`src/rtl/cdb_arbiter.sv`:
```
// Round-robin arbiter sharing one registered common data bus among NUM_FU functional units.
// Define CDB_ARB_PERF_EN to add saturating grant/conflict/hold performance counters.
module cdb_arbiter #(
    parameter int NUM_FU = 4,
    parameter int ID_W   = 4,
    parameter int VAL_W  = 8,
    localparam int PTR_W = $clog2(NUM_FU)
) (
    input  logic                    clk,
    input  logic                    rst,
    input  logic [NUM_FU-1:0]       fu_req,
    input  logic [NUM_FU*ID_W-1:0]  fu_id,
    input  logic [NUM_FU*VAL_W-1:0] fu_val,
    input  logic                    cdb_hold,
    input  logic                    flush,
    output logic [NUM_FU-1:0]       fu_grant,
    output logic                    cdb_valid,
    output logic [ID_W-1:0]         cdb_id,
    output logic [VAL_W-1:0]        cdb_val,
    output logic [PTR_W-1:0]        rr_ptr
`ifdef CDB_ARB_PERF_EN
    ,
    output logic [15:0]             perf_grants,
    output logic [15:0]             perf_conflict,
    output logic [15:0]             perf_hold
`endif
);

    // Handshake: fu_req[i] is a valid that stays high with fu_id/fu_val stable until
    // fu_grant[i] (the ready) is seen high; the transfer happens on that clock edge.
    logic [NUM_FU-1:0] grant;
    logic [PTR_W-1:0]  grant_idx;
    logic [PTR_W-1:0]  next_ptr;
    logic              granted;
    logic [PTR_W:0]    sum;
    logic [PTR_W-1:0]  cand;
    logic [ID_W-1:0]   sel_id;
    logic [VAL_W-1:0]  sel_val;

    // Scan requesters starting at rr_ptr; the first one found wins.
    always_comb begin
        grant     = '0;
        grant_idx = '0;
        granted   = 1'b0;
        sum       = '0;
        cand      = '0;
        if (rst && !flush && !cdb_hold) begin
            for (int k = 0; k < NUM_FU; k++) begin
                sum = {1'b0, rr_ptr} + (PTR_W+1)'(k);
                if (sum >= (PTR_W+1)'(NUM_FU)) begin
                    sum = sum - (PTR_W+1)'(NUM_FU);
                end
                cand = sum[PTR_W-1:0];
                if (!granted && fu_req[cand]) begin
                    granted         = 1'b1;
                    grant[cand]     = 1'b1;
                    grant_idx       = cand;
                end
            end
        end
    end

    always_comb begin
        next_ptr = (grant_idx == PTR_W'(NUM_FU - 1)) ? '0 : grant_idx + 1'b1;
        sel_id   = fu_id[grant_idx*ID_W +: ID_W];
        sel_val  = fu_val[grant_idx*VAL_W +: VAL_W];
    end

    assign fu_grant = grant;

    always_ff @(posedge clk) begin
        if (!rst) begin
            cdb_valid <= 1'b0;
            cdb_id    <= '0;
            cdb_val   <= '0;
            rr_ptr    <= '0;
        end else begin
            cdb_valid <= granted;
            if (granted) begin
                cdb_id  <= sel_id;
                cdb_val <= sel_val;
                rr_ptr  <= next_ptr;
            end
        end
    end

`ifdef CDB_ARB_PERF_EN
    always_ff @(posedge clk) begin
        if (!rst) begin
            perf_grants   <= '0;
            perf_conflict <= '0;
            perf_hold     <= '0;
        end else begin
            if (granted && perf_grants != 16'hFFFF) begin
                perf_grants <= perf_grants + 16'd1;
            end
            if (granted && ($countones(fu_req) > 1) && perf_conflict != 16'hFFFF) begin
                perf_conflict <= perf_conflict + 16'd1;
            end
            // Counted even when flush is also active.
            if (cdb_hold && (|fu_req) && perf_hold != 16'hFFFF) begin
                perf_hold <= perf_hold + 16'd1;
            end
        end
    end
`endif

endmodule

```
`config.mk`:
```
export PLATFORM = asap7
export DESIGN_NAME = cdb_arbiter
export DESIGN_NICKNAME = d
export VERILOG_FILES = /design/src/rtl/cdb_arbiter.sv
export SDC_FILE = /design/constraint.sdc
export NUM_CORES = 1
export LEC_CHECK = 0
export BUFFER_PORTS_ARGS = -buffer_cell BUFx4_ASAP7_75t_R
export CORE_MARGIN = 1.5
export CORE_UTILIZATION = 39
export CORNER = BC
export CTS_BUF_LIST = BUFx4_ASAP7_75t_R BUFx8_ASAP7_75t_R
export CTS_CLUSTER_SIZE = 24
export DETAILED_ROUTE_END_ITERATION = 8
export GPL_TIMING_DRIVEN = 1
export PLACE_DENSITY = 0.7
export SYNTH_ARGS = -nofsm -noshare
export SYNTH_HDL_FRONTEND = slang
export SYNTH_SLANG_ARGS = --single-unit
```
`constraint.sdc`:
```
# times in ps, capacitances in fF
create_clock -name clk -period 260 [get_ports clk]
set_input_delay 26 -clock clk [delete_from_list [all_inputs] [get_ports clk]]
set_output_delay 26 -clock clk [all_outputs]
set_load 2 [all_outputs]
```
Word level (Yosys, flattened, before mapping). Index checks and enable logic that the tools add are counted.

Add/subtract/negate cells: 8. Multiplexer cells: 46. Equal/unequal tests: 1. Reduce and logical (&&, ||, !) cells: 14. $lt $le $gt $ge: 12. Shift operators: 2. Bitwise operators: 3.

Operators with widths (number): $mux 4 (8); $shiftx 32x6->8 (1); $mux 2 (14); $mux 1 (16); $shiftx 16x5->4 (1); $lt 2x3->1 const B (4); $or 4x4->4 (3); $ge 3x3->1 const B (3); $logic_and 1x1->1 (9); $bmux 1 s2 (4); $demux 1 s2 (4); $ge 2x1->1 const B (4); $sub 2x1->2 const B (4); $add 2x2->3 const B (2); $logic_not 1->1 (5); $add 2x1->3 const B (1); $ge 2x3->1 const B (1); $add 2x1->2 const B (1); $eq 2x2->1 const B (1).

Output and inout bits: 19. Register bits: 15. Logic and storage cells: 90. Bits of input ports: 56.

Logic depth before layout (Yosys ltp). Gate-level depths: netlist of run 1.

Depth after elaboration: 22. Gate-level depth with buffers: 8. Mapped depth without buffers: 6.

Worst setup path after synthesis of run 1. OpenSTA, ideal clock, no wires.

Path kind: flip-flop to flip-flop. From: register rr_ptr[1]. To: register cdb_id[0]. Arrival: 200.2 ps. Buffers on the path: 2. Clock period less this slack: 215.4 ps. Data required time: 244.7 ps. Cell stages (with the launch flop): 9. Path slack: 44.6 ps. Library setup time: 15.3 ps. Cells stage by stage: DFFHQNx1 -> INVx5 -> OR4x1 -> OA211x2 -> BUFx6f -> NAND2x2 -> BUFx6f -> AO21x1 -> AO221x2.

Cells in the longest elaborated chain, start to end: 20. Elaborated cells on any way between the ends: 47. Those cells by class: add/sub: 7; order compare: 4; shift: 1; mux: 29; reduce/logical: 6.

RTL lines: start: declaration (line 20) `output logic [PTR_W-1:0] rr_ptr`; start signal: assignment (line 82) `rr_ptr <= next_ptr;`; $ge 2x3->1 / $sub 2x1->2 (equally long branches) (line 50, 51); $mux 2 (line 50) `if (sum >= (PTR_W+1)'(NUM_FU)) begin`; $mux 2 (line 47) `if (rst && !flush && !cdb_hold) begin`; $bmux 1 s2 (line 54) `if (!granted && fu_req[cand]) begin`; $mux 1 (not written as such) (line 54); $mux 1 (line 54); $mux 1 (line 47); $logic_not 1->1 (line 54); [... 4 more ...]; $logic_and 1x1->1 (line 54); $mux 1 (line 54); $mux 1 (line 47); $logic_not 1->1 (line 54); $logic_and 1x1->1 (line 54); $mux 2 (line 54); $mux 2 (line 47); $shiftx 16x5->4 (line 65) `sel_id = fu_id[grant_idx*ID_W +: ID_W];`; end signal: assignment (line 80) `cdb_id <= sel_id;`; end: declaration (line 18) `output logic [ID_W-1:0] cdb_id,`.

Parallel ways exist; a longest one is shown, timed or not. The select of a mux whose other input is x is not followed. A chain may end at the register's enable or synchronous reset.

Worst setup path after layout of run 1.
From: register rr_ptr[1]. To: output port fu_grant[3].

Cells in the longest elaborated chain, start to end: 19. Elaborated cells on any way between the ends: 70. Those cells by class: add/sub: 7; order compare: 12; mux: 38; bitwise: 3; reduce/logical: 10.

RTL lines: branches (longest 17 deep; another with $add 2x1->3); $mux 4 * (line 54); $mux 4 * (line 47); end: declaration (line 16) `output logic [NUM_FU-1:0] fu_grant,`.

Every way passes the cells marked *. The select of a mux whose other input is x is not followed.

==> run metrics, run 1 <==
Leak=15.98 nW; R2R depth=7; TritonCTS clock tree=done; vias in the first global route=around 1,600; Finished Layout Cells=roughly 260; syn avg cell area=0.1134 um^2; vias=1,723; CP Depth=6; power per cell area=10,210 mW/mm^2; TNS Setup=0 ps; filler cell count in the final layout=225; critical-path cell list=INVx5 -> AO22x1 -> AO221x1 -> BUFx4f -> AND3x1 -> BUFx4; # rows=23; Setup Buffers After CTS=0; crit-path max cell delay=approximately 55 ps; Sink Count=15; Max clock buf depth=2; Placement Cell Area=24.63 um^2; Seq. cell area=around 4.4 um^2; crit path DAT=229 ps; CTS root buf=BUFx4; Synth cell types=24; fin crit period=between 200 and 300 ps; largest net degree at the start of global routing=26; Placer Congestion=0.5167; Placed Cells incl. Taps=about 260; Layout area overhead=49.87%; Initial Util=41.36%; Remaining Overflow, GRT=0; WL final=about 530 um; most common library cell in the layout ignoring fill and taps=BUFx4; initial DRC count=10; Yosys reg bits=15; commonest cells after routing, fill and taps aside=BUFx4, AND3x1, AO21x1; RSZ-0062 raised after global routing=false; GRT Util Overall=~7.0%; DRC violations left=0; register area share after synthesis=26.06%; ratio of final minimum period to clock period=a little over nine tenths; worst-path maximum fanout=25; M2 Routed Length=174 um; worst skew pair latency=38 ps; worst path required time=about 230 ps; htree depth=1; n_diodes=0; Syn Inst Count=approximately 150; Die Y-Extent=approximately 9.6 um; post-route ant nets=0; hold_buf cts=0; core area=roughly 40 um^2; CP Capture Type=output pin; footprint of the multi-input gates=a little over 10 um^2; first-pass GRT wire length=approximately 810 um; WL/cell=approximately 2 um; Peak Freq=3921 MHz; MaxCap Viol Count=0; CP Launch Type=flip-flop; DRT Pass-1 Iters=4; M4 WL post-DR=70 um; Setup CP Type=flip-flop to output pin; hold crit path type=input pin to flip-flop; CP delay by family, top=buffers and inverters; # nets final=between 200 and 300; Peak supply drop=3.062 mV; Vias/cell=around 6.6; Slowest-stage cell, CP=DFFHQNx2; Slew Limit Fails=0; Max Clock Skew=between 1.5 and 2 ps; cell depth of the worst hold path=3; Clock Pin Slew Worst Setup and Hold Paths=15 ps; I/O pin total=75; worst relative slew slack=between 70% and 80%; Worst-Margin Slew=68.74 ps; port bufs=74; post-route cell area=25.15 um^2; M3 WL post-DR=between 200 and 250 um; HPWL after DPL=between 400 and 500 um; Die ar.=approximately 91 um^2; crit path buf inv count=3; Die X=between 9 and 10 um; number of warnings issued by yosys=1; share of layout cells above drive strength 1=about half; CTS buffer count=3; Mapped Area=16.78 um^2; final hold vios=0; post-layout util=around three fifths; Pwr Total=around 260 uW; net count after synthesis=approximately 200; status=complete, no violations; Final Setup Violations=0
worst min-delay path: stages:
cell,delay (ps)
BUFx4,16
AO21x1,14
AO221x1,16
where the power goes:
part | total [mW] | switching [mW] | leakage, nW | internal [mW]
logic | 0.0981 | 0.0390 | 13.2 | 0.0590
registers | 0.0989 | 0.00279 | 2.49 | 0.0961
clock network | 0.0598 | 0.0309 | 0.261 | 0.0289
sequential cells by signal, summed over array words and instances (netlist names):
name,flops
rr_ptr,2
cdb_val,8
cdb_valid,1
cdb_id,4
worst paths after layout:
check,from,endpoint,slack (ps)
setup / recovery,rr_ptr[1],fu_grant[3],5
hold / removal,fu_val[0],cdb_val[0],21
setup reg to reg,rr_ptr[1],cdb_val[3],44
hold reg to reg,cdb_val[0],cdb_val[0],57
layout make-up:
class / instances / area share (%)
Inverter: 20 / 3.710
Sequential cell: 15 / 17.45
Multi-Input combinational cell: 101 / 40.75
Clock buffer: 3 / 1.217
Tap cell: 46 / 5.333
Timing Repair Buffer: 77 / 31.30
Clock inverter: 1 / 0.2319
Yosys cell counts:
master    count  share of area (%)
AO21x1       27                 14
AOI21x1       1               0.70
BUFx2         6                2.6
NAND2x2       1               0.87
OA21x2        2                1.2
NOR2x1        1               0.52
BUFx6f        4                3.5
AO221x2       9                8.6
OA31x2        1                1.3
OR2x2         2                1.0
OA211x2       3                2.1
OAI22x1       1               0.87
DFFHQNx1     15                 26
AND3x1       39                 20
BUFx3         2                1.0
NOR2x2        1               0.87
AO22x1        1               0.78
INVx5         1               0.61
BUFx4f        1               0.70
INVx1        19                5.0
NAND2x1       2                1.0
OR4x1         2                1.2
AO221x1       4                3.5
AND2x2        3                1.6
layer usage:
layer / vias up / GRT usage, % / share of wire, %
M7: - / 0 / 0
M6: 0 / 0 / 0
M5: 0 / 3.593 / 8.5
M4: 43 / 3.376 / 13
M3: 157 / 13.30 / 45
M2: 850 / 14.07 / 33
M1: 673 / - / -
stage by stage:
stage          hold slack, ps  setup WS, ps
6_report                20.61         4.948
5_1_grt                 19.90        0.1128
2_1_floorplan           40.03         44.58
3_5_place_dp            55.72         34.72
4_1_cts                 18.98         1.035
3_3_place_gp            54.67         37.82
kinds of logic after synthesis:
group | Yosys count | share of synthesized area [%]
flops | 15 | 26.06
buf+inv | 33 | 13.38
compound gates | 49 | 33.10
simple gates | 51 | 27.45
timing repair:
action | CTS | global route
resized for setup | 0 | 3
setup endpoints to repair | 2 | 3
gates cloned | 1 | 0
pin swaps | 1 | 0
(Power assumes the default switching activity.)
==> inputs of run 2 (changes only) <==
--- a/config.mk
+++ b/config.mk
@@ -7,13 +7,14 @@
 export LEC_CHECK = 0
 export BUFFER_PORTS_ARGS = -buffer_cell BUFx4_ASAP7_75t_R
 export CORE_MARGIN = 1.5
-export CORE_UTILIZATION = 39
+export CORE_UTILIZATION = 47
 export CORNER = BC
 export CTS_BUF_LIST = BUFx4_ASAP7_75t_R BUFx8_ASAP7_75t_R
 export CTS_CLUSTER_SIZE = 24
 export DETAILED_ROUTE_END_ITERATION = 8
+export GPL_ROUTABILITY_DRIVEN = 0
 export GPL_TIMING_DRIVEN = 1
-export PLACE_DENSITY = 0.7
+export PLACE_DENSITY = 0.81
 export SYNTH_ARGS = -nofsm -noshare
 export SYNTH_HDL_FRONTEND = slang
 export SYNTH_SLANG_ARGS = --single-unit
==> constraint.sdc (replaced) <==
# times in ps, capacitances in fF
create_clock -name clk -period 260 [get_ports clk]
set_input_delay 13 -clock clk [delete_from_list [all_inputs] [get_ports clk]]
set_output_delay 13 -clock clk [all_outputs]
set_load 2 [all_outputs]
==> run metrics, run 2 (synthesis gave the netlist of run 1 again) <==
Final Setup Violations=0; Clock Pin Slew Worst Setup and Hold Paths=between 10 and 15 ps; TNS Setup=0 ps; Max Clock Skew=1.071 ps; Critical R2R Capture=cdb_val[7]; vias in the first global route=between 1,500 and 2,000; Layout area overhead=49.00%; power per cell area=10,500 mW/mm^2; Die ar.=80.55 um^2; R2R depth=6; WL/cell=1.923 um; Remaining Overflow, GRT=0; Sw Pwr=slightly above 70 uW; # nets final=between 200 and 300; I/O pin total=between 70 and 80; M4 WL post-DR=a little under 70 um; worst-path maximum fanout=16; HPWL after DPL=401.9 um; cell depth of the worst hold path=2; RSZ-0062 raised after global routing=false; post-layout util=approximately three quarters; worst reg2reg path startpoint=rr_ptr[1]; Hold WS=between 6 and 7 ps; worst path required time=about 250 ps; combinational share of power=around 37%; Sink Count=15; Peak supply drop=3.447 mV; Sw Ratio=between 20% and 30%; footprint of the multi-input gates=between 10 and 15 um^2; M2 Routed Length=between 150 and 200 um; ratio of final minimum period to clock period=roughly 95%; vias=~1,700; crit path DAT=234 ps; WL final=roughly 500 um; PnR worst setup slack=around 13 ps; CTS root buf=BUFx4; TritonCTS clock tree=done; Slew Limit Fails=0; sequential fraction of design power=between 30 and 40%; Seq. cell area=roughly 4.4 um^2; Worst-Margin Slew=just under 90 ps; commonest cells after routing, fill and taps aside=BUFx4, AND3x1, AO21x1; Biggest register=cdb_val; most common library cell in the layout ignoring fill and taps=BUFx4; GRT Util Overall=a little under 8%; hold crit path type=input pin to flip-flop; CP Capture Type=output pin; clock share of power=between 20% and 30%; post-route ant nets=0; worst slack, placed=around 21 ps; fin crit period=about 250 ps; Leak=15.95 nW; CTS buffer count=3; Die X=8.975 um; core area=33.68 um^2; critical-path cell list=INVx5 -> OR4x1 -> OA211x2 -> NAND2x2 -> AND2x2 -> BUFx4; CP Launch Type=flip-flop; first-pass GRT wire length=about 790 um; status=complete, no violations; r2r setup slk=26 ps; filler cell count in the final layout=190; max reg flops=8; MaxCap Viol Count=0; Die Y-Extent=between 8 and 9 um; Int Power=about 190 uW; port bufs=between 70 and 80; top flop regs=cdb_val x8, cdb_id x4, rr_ptr x2; DRT Pass-1 Iters=4; worst skew pair latency=approximately 37 ps; worst relative slew slack=72.82%; htree depth=1; Vias/cell=~6.7; hold wc startpoint=rst; final hold vios=0; DRC violations left=0; hold_buf cts=0; Initial Util=about half; Max clock buf depth=2; crit-path max cell delay=57 ps; largest net degree at the start of global routing=26; # rows=21; share of layout cells above drive strength 1=about 48%; initial DRC count=31; M3 WL post-DR=between 200 and 250 um; n_diodes=0; Slowest-stage cell, CP=DFFHQNx1; Hold Crit Endpoint=rr_ptr[1]; Setup CP Type=flip-flop to output pin; Peak Freq=4048 MHz
==> run 2: changes by cell type in the layout (fill, tap and decap cells not counted), sizes merged <==
cell  before  now
INV       21   20
BUF       80   81
==> run 2: timing repair <==
action | 4_1_cts | 5_1_grt
setup buffers | 1 | 0
hold endpoints to repair | 0 | 0
resized for setup | 0 | 0
endpoints found under the setup margin | 2 | 0
==> run 2: layer usage <==
layer / share of wire (%) / track usage (%) / vias to the layer above
M7: 0 / 0 / -
M6: 0 / 0 / 0
M5: 9.4 / 4.432 / 0
M4: 14 / 3.229 / 44
M3: 44 / 14.59 / 148
M2: 32 / 15.68 / 874
M1: - / - / 673
==> run 2: power by group through the flow <==
stage                     Combinational [mW]  Clock, mW  Sequential (mW)
final                                 0.0969     0.0667           0.0989
after floorplan                       0.0531          0            0.101
after detailed placement              0.0962          0            0.102
after global routing                   0.101     0.0692           0.0991
after CTS                             0.0972     0.0664           0.0989
after global placement                0.0955          0            0.102
==> run 2: per-stage QoR <==
step,total power [mW],std cells,instance area [um^2]
floorplan,0.1545,148,16.78
global placement,0.1971,253,24.42
detailed placement,0.1979,253,24.42
CTS,0.2626,259,25.00
global route,0.2690,259,25.00
finish,0.2625,259,25.00
==> run 2: layout make-up <==
type / count / share of cell area, %
sequential: 15 / 17.49
timing repair buffer: 77 / 31.25
clock buffer: 4 / 1.633
multi-input combinational: 101 / 40.99
inverter: 20 / 3.732
tap: 42 / 4.898
==> run 2: worst max-delay path: cells and delay by family (launching register included) <==
| kind | cells | cell delay, ps |
|---|---|---|
| buffers and inverters | 2 | 30 |
| DFF | 1 | 57 |
| and+or+nand+nor | 3 | 63 |
| AOI/OAI and AO/OA | 1 | 45 |
==> run 2: how the worst max path moves through the flow <==
stage,slack (ps),endpoint,cells after the start,start
6_report,13,fu_grant[2],6,rr_ptr[1]
4_1_cts,13,fu_grant[2],6,rr_ptr[1]
2_1_floorplan,45,cdb_id[0],8,rr_ptr[1]
3_3_place_gp,25,cdb_val[3],6,rr_ptr[1]
5_1_grt,6,fu_grant[2],6,rr_ptr[1]
3_5_place_dp,21,cdb_val[3],6,rr_ptr[1]
==> inputs of run 3 (changes only) <==
--- a/config.mk
+++ b/config.mk
@@ -5,16 +5,17 @@
 export SDC_FILE = /design/constraint.sdc
 export NUM_CORES = 1
 export LEC_CHECK = 0
+export ABC_AREA = 1
 export BUFFER_PORTS_ARGS = -buffer_cell BUFx4_ASAP7_75t_R
 export CORE_MARGIN = 1.5
-export CORE_UTILIZATION = 47
+export CORE_UTILIZATION = 53
 export CORNER = BC
 export CTS_BUF_LIST = BUFx4_ASAP7_75t_R BUFx8_ASAP7_75t_R
 export CTS_CLUSTER_SIZE = 24
 export DETAILED_ROUTE_END_ITERATION = 8
 export GPL_ROUTABILITY_DRIVEN = 0
 export GPL_TIMING_DRIVEN = 1
-export PLACE_DENSITY = 0.81
+export PLACE_DENSITY = 0.82
 export SYNTH_ARGS = -nofsm -noshare
 export SYNTH_HDL_FRONTEND = slang
 export SYNTH_SLANG_ARGS = --single-unit
==> run metrics, run 3 <==
top flop regs=cdb_val x8, cdb_id x4, rr_ptr x2; CP Capture Type=output pin; Hold WS=roughly 2.6 ps; Peak Freq=3732 MHz; number of warnings issued by yosys=1; GRT Util Overall=approximately 8.5%; hold_buf cts=0; status=complete, but fails checks; largest net degree at the start of global routing=25; port bufs=74; RSZ-0062 raised after global routing=true; power per cell area=between 9000 and 10,000 mW/mm^2; post-synth top area share=approximately a fifth; Remaining Overflow, GRT=0; Setup crit start=rr_ptr[0]; adder-cell area share of the yosys netlist=0%; n_diodes=0; Clock Pin Slew Worst Setup and Hold Paths=~15 ps; combinational share of power=58.6%; final hold vios=0; Die Y-Extent=around 10 um; worst reg2reg path startpoint=rr_ptr[0]; first-pass GRT wire length=between 1 and 1.5 mm; Slew Limit Fails=0; worst skew pair latency=38 ps; post-route cell area=39.53 um^2; share of layout cells above drive strength 1=about two fifths; HPWL after DPL=between 600 and 700 um; Simple-Gate Fraction of Synth Area=between 30% and 40%; I/O pin total=75; MaxCap Viol Count=0; filler cell count in the final layout=roughly 260; Max clock buf depth=2; worst slack, placed=around 6.4 ps; post-layout util=about four fifths; Yosys reg bits=15; Final Setup Violations=4; Peak supply drop=3.135 mV; post-synthesis xor/xnor area fraction=1.170%; WL final=754 um; Biggest register=cdb_val; Die X=around 10 um; Sw Pwr=157.7 uW; top cells by count, synth=AOI21x1, OAI21x1, NOR2x1; hold crit path type=input pin to flip-flop; DRT Pass-1 Iters=2; r2r setup slk=0.7 ps; max reg flops=8; PnR worst setup slack=-7.926 ps; Syn Inst Count=~240; R2R depth=13; sequential fraction of design power=25.4%; Leak=around 26 nW; Layout area overhead=44.20%; cell depth of the worst hold path=3; post-route ant nets=0; Async S/R FF share, synth=0%; CTS buffer count=3; net count after synthesis=around 290; TritonCTS clock tree=done; Sw Ratio=41.19%; WL/cell=between 1.5 and 2 um; core area=50.04 um^2; syn avg cell area=0.1161 um^2; Int Power=225.1 uW; Initial Util=a little over half; most common library cell in the layout ignoring fill and taps=BUFx4; worst relative slew slack=a little over four fifths; synth top area cells=AOI21x1, DFFHQNx1, NAND3x1; Hold Crit Endpoint=rr_ptr[1]; worst path required time=247 ps; ys flop type=DFFHQNx1; CP Launch Type=flip-flop; worst-path maximum fanout=6; ratio of final minimum period to clock period=103.0%; vias=roughly 2,500; clock share of power=about 16%; CTS root buf=BUFx4; Vias/cell=6.596; Max Clock Skew=approximately 1.4 ps; crit path DAT=between 200 and 300 ps; complex-gate fraction of the synthesized area=38.67%; Worst-Margin Slew=roughly 50 ps; # rows=26; Sink Count=15; post-synth top area cell=AOI21x1; DRC violations left=0; fin crit period=roughly 270 ps; commonest cells after routing, fill and taps aside=BUFx4, AOI21x1, OAI21x1; initial DRC count=38; # nets final=386; Setup CP Type=flip-flop to output pin; vias in the first global route=between 2,000 and 2,500; Synth cell types=22; register area share after synthesis=15.96%; violated checks=negative setup slack; htree depth=1; hold wc startpoint=rst; largest family of logic cells by synthesized area=compound AO/OA/AOI/OAI gates; most numerous cell in the Yosys netlist=AOI21x1; Critical R2R Capture=cdb_val[5]; Mapped Area=27.41 um^2; Placement Cell Area=36.74 um^2; Die ar.=about 100 um^2
[run 3: through the flow]
stage                     setup TNS (ps)  cells  total power, mW
after floorplan                        0    236           0.2341
after global placement                 0    362           0.2951
after detailed placement               0    362           0.2963
after CTS                         -27.53    378           0.3698
after global routing              -126.8    381           0.3931
final                             -21.22    381           0.3829
[run 3: timing repair]
item / in CTS / in global routing
setup buffers: 12 / 4
cloned: 0 / 1
resized for setup: 14 / 14
pin swaps: 18 / 14
endpoints found under the setup margin: 4 / 16
[run 3: layout make-up]
cell class	instances	area (um^2)	area share (%)
Tap cell	52	1.516	3.836
Timing Repair Buffer	105	11.46	28.99
Clock inverter	1	0.05832	0.1475
Multi-Input combinational cell	176	20.43	51.68
Clock buffer	3	0.3062	0.7746
Sequential cell	15	4.374	11.07
Inverter	29	1.385	3.504
[run 3: worst max path at each step]
stage,end
6_report,fu_grant[0]
3_3_place_gp,cdb_val[1]
4_1_cts,fu_grant[0]
3_5_place_dp,cdb_val[1]
2_1_floorplan,cdb_id[0]
5_1_grt,fu_grant[0]
[run 3: critical path, stage by stage, from the launching register on]
cell and delay (ps):
DFFHQNx1 50, INVx3 16, NOR2x1 16, NOR2x1 21
NAND2x1 14, NAND2x1 10, INVx1 11, NOR2x1 14
OA21x2 20, OA21x2 12, OA21x2 18, BUFx6f 13
[run 3: metal layers]
metal  up-vias  GRT usage, %  wire length, um
M5           2         4.236               67
M3         193         15.48              329
M2        1285         19.29              263
M4          60         2.684               93
M7           -             0                0
M6           0             0                0
M1         973             -                -
[run 3: cells by family after synthesis]
kind of cell / count (synthesis)
AO/OA/AOI/OAI: 95
AND/OR/NAND/NOR: 79
buffers and inverters: 45
XOR/XNOR: 2
flip-flops: 15
[run 3: power by group through the flow]
stage,clock network (mW),registers [mW],logic (mW)
2_1_floorplan,0,0.0993,0.135
3_3_place_gp,0,0.100,0.195
3_5_place_dp,0,0.100,0.196
4_1_cts,0.0603,0.0973,0.212
5_1_grt,0.0632,0.0976,0.232
6_report,0.0610,0.0973,0.225
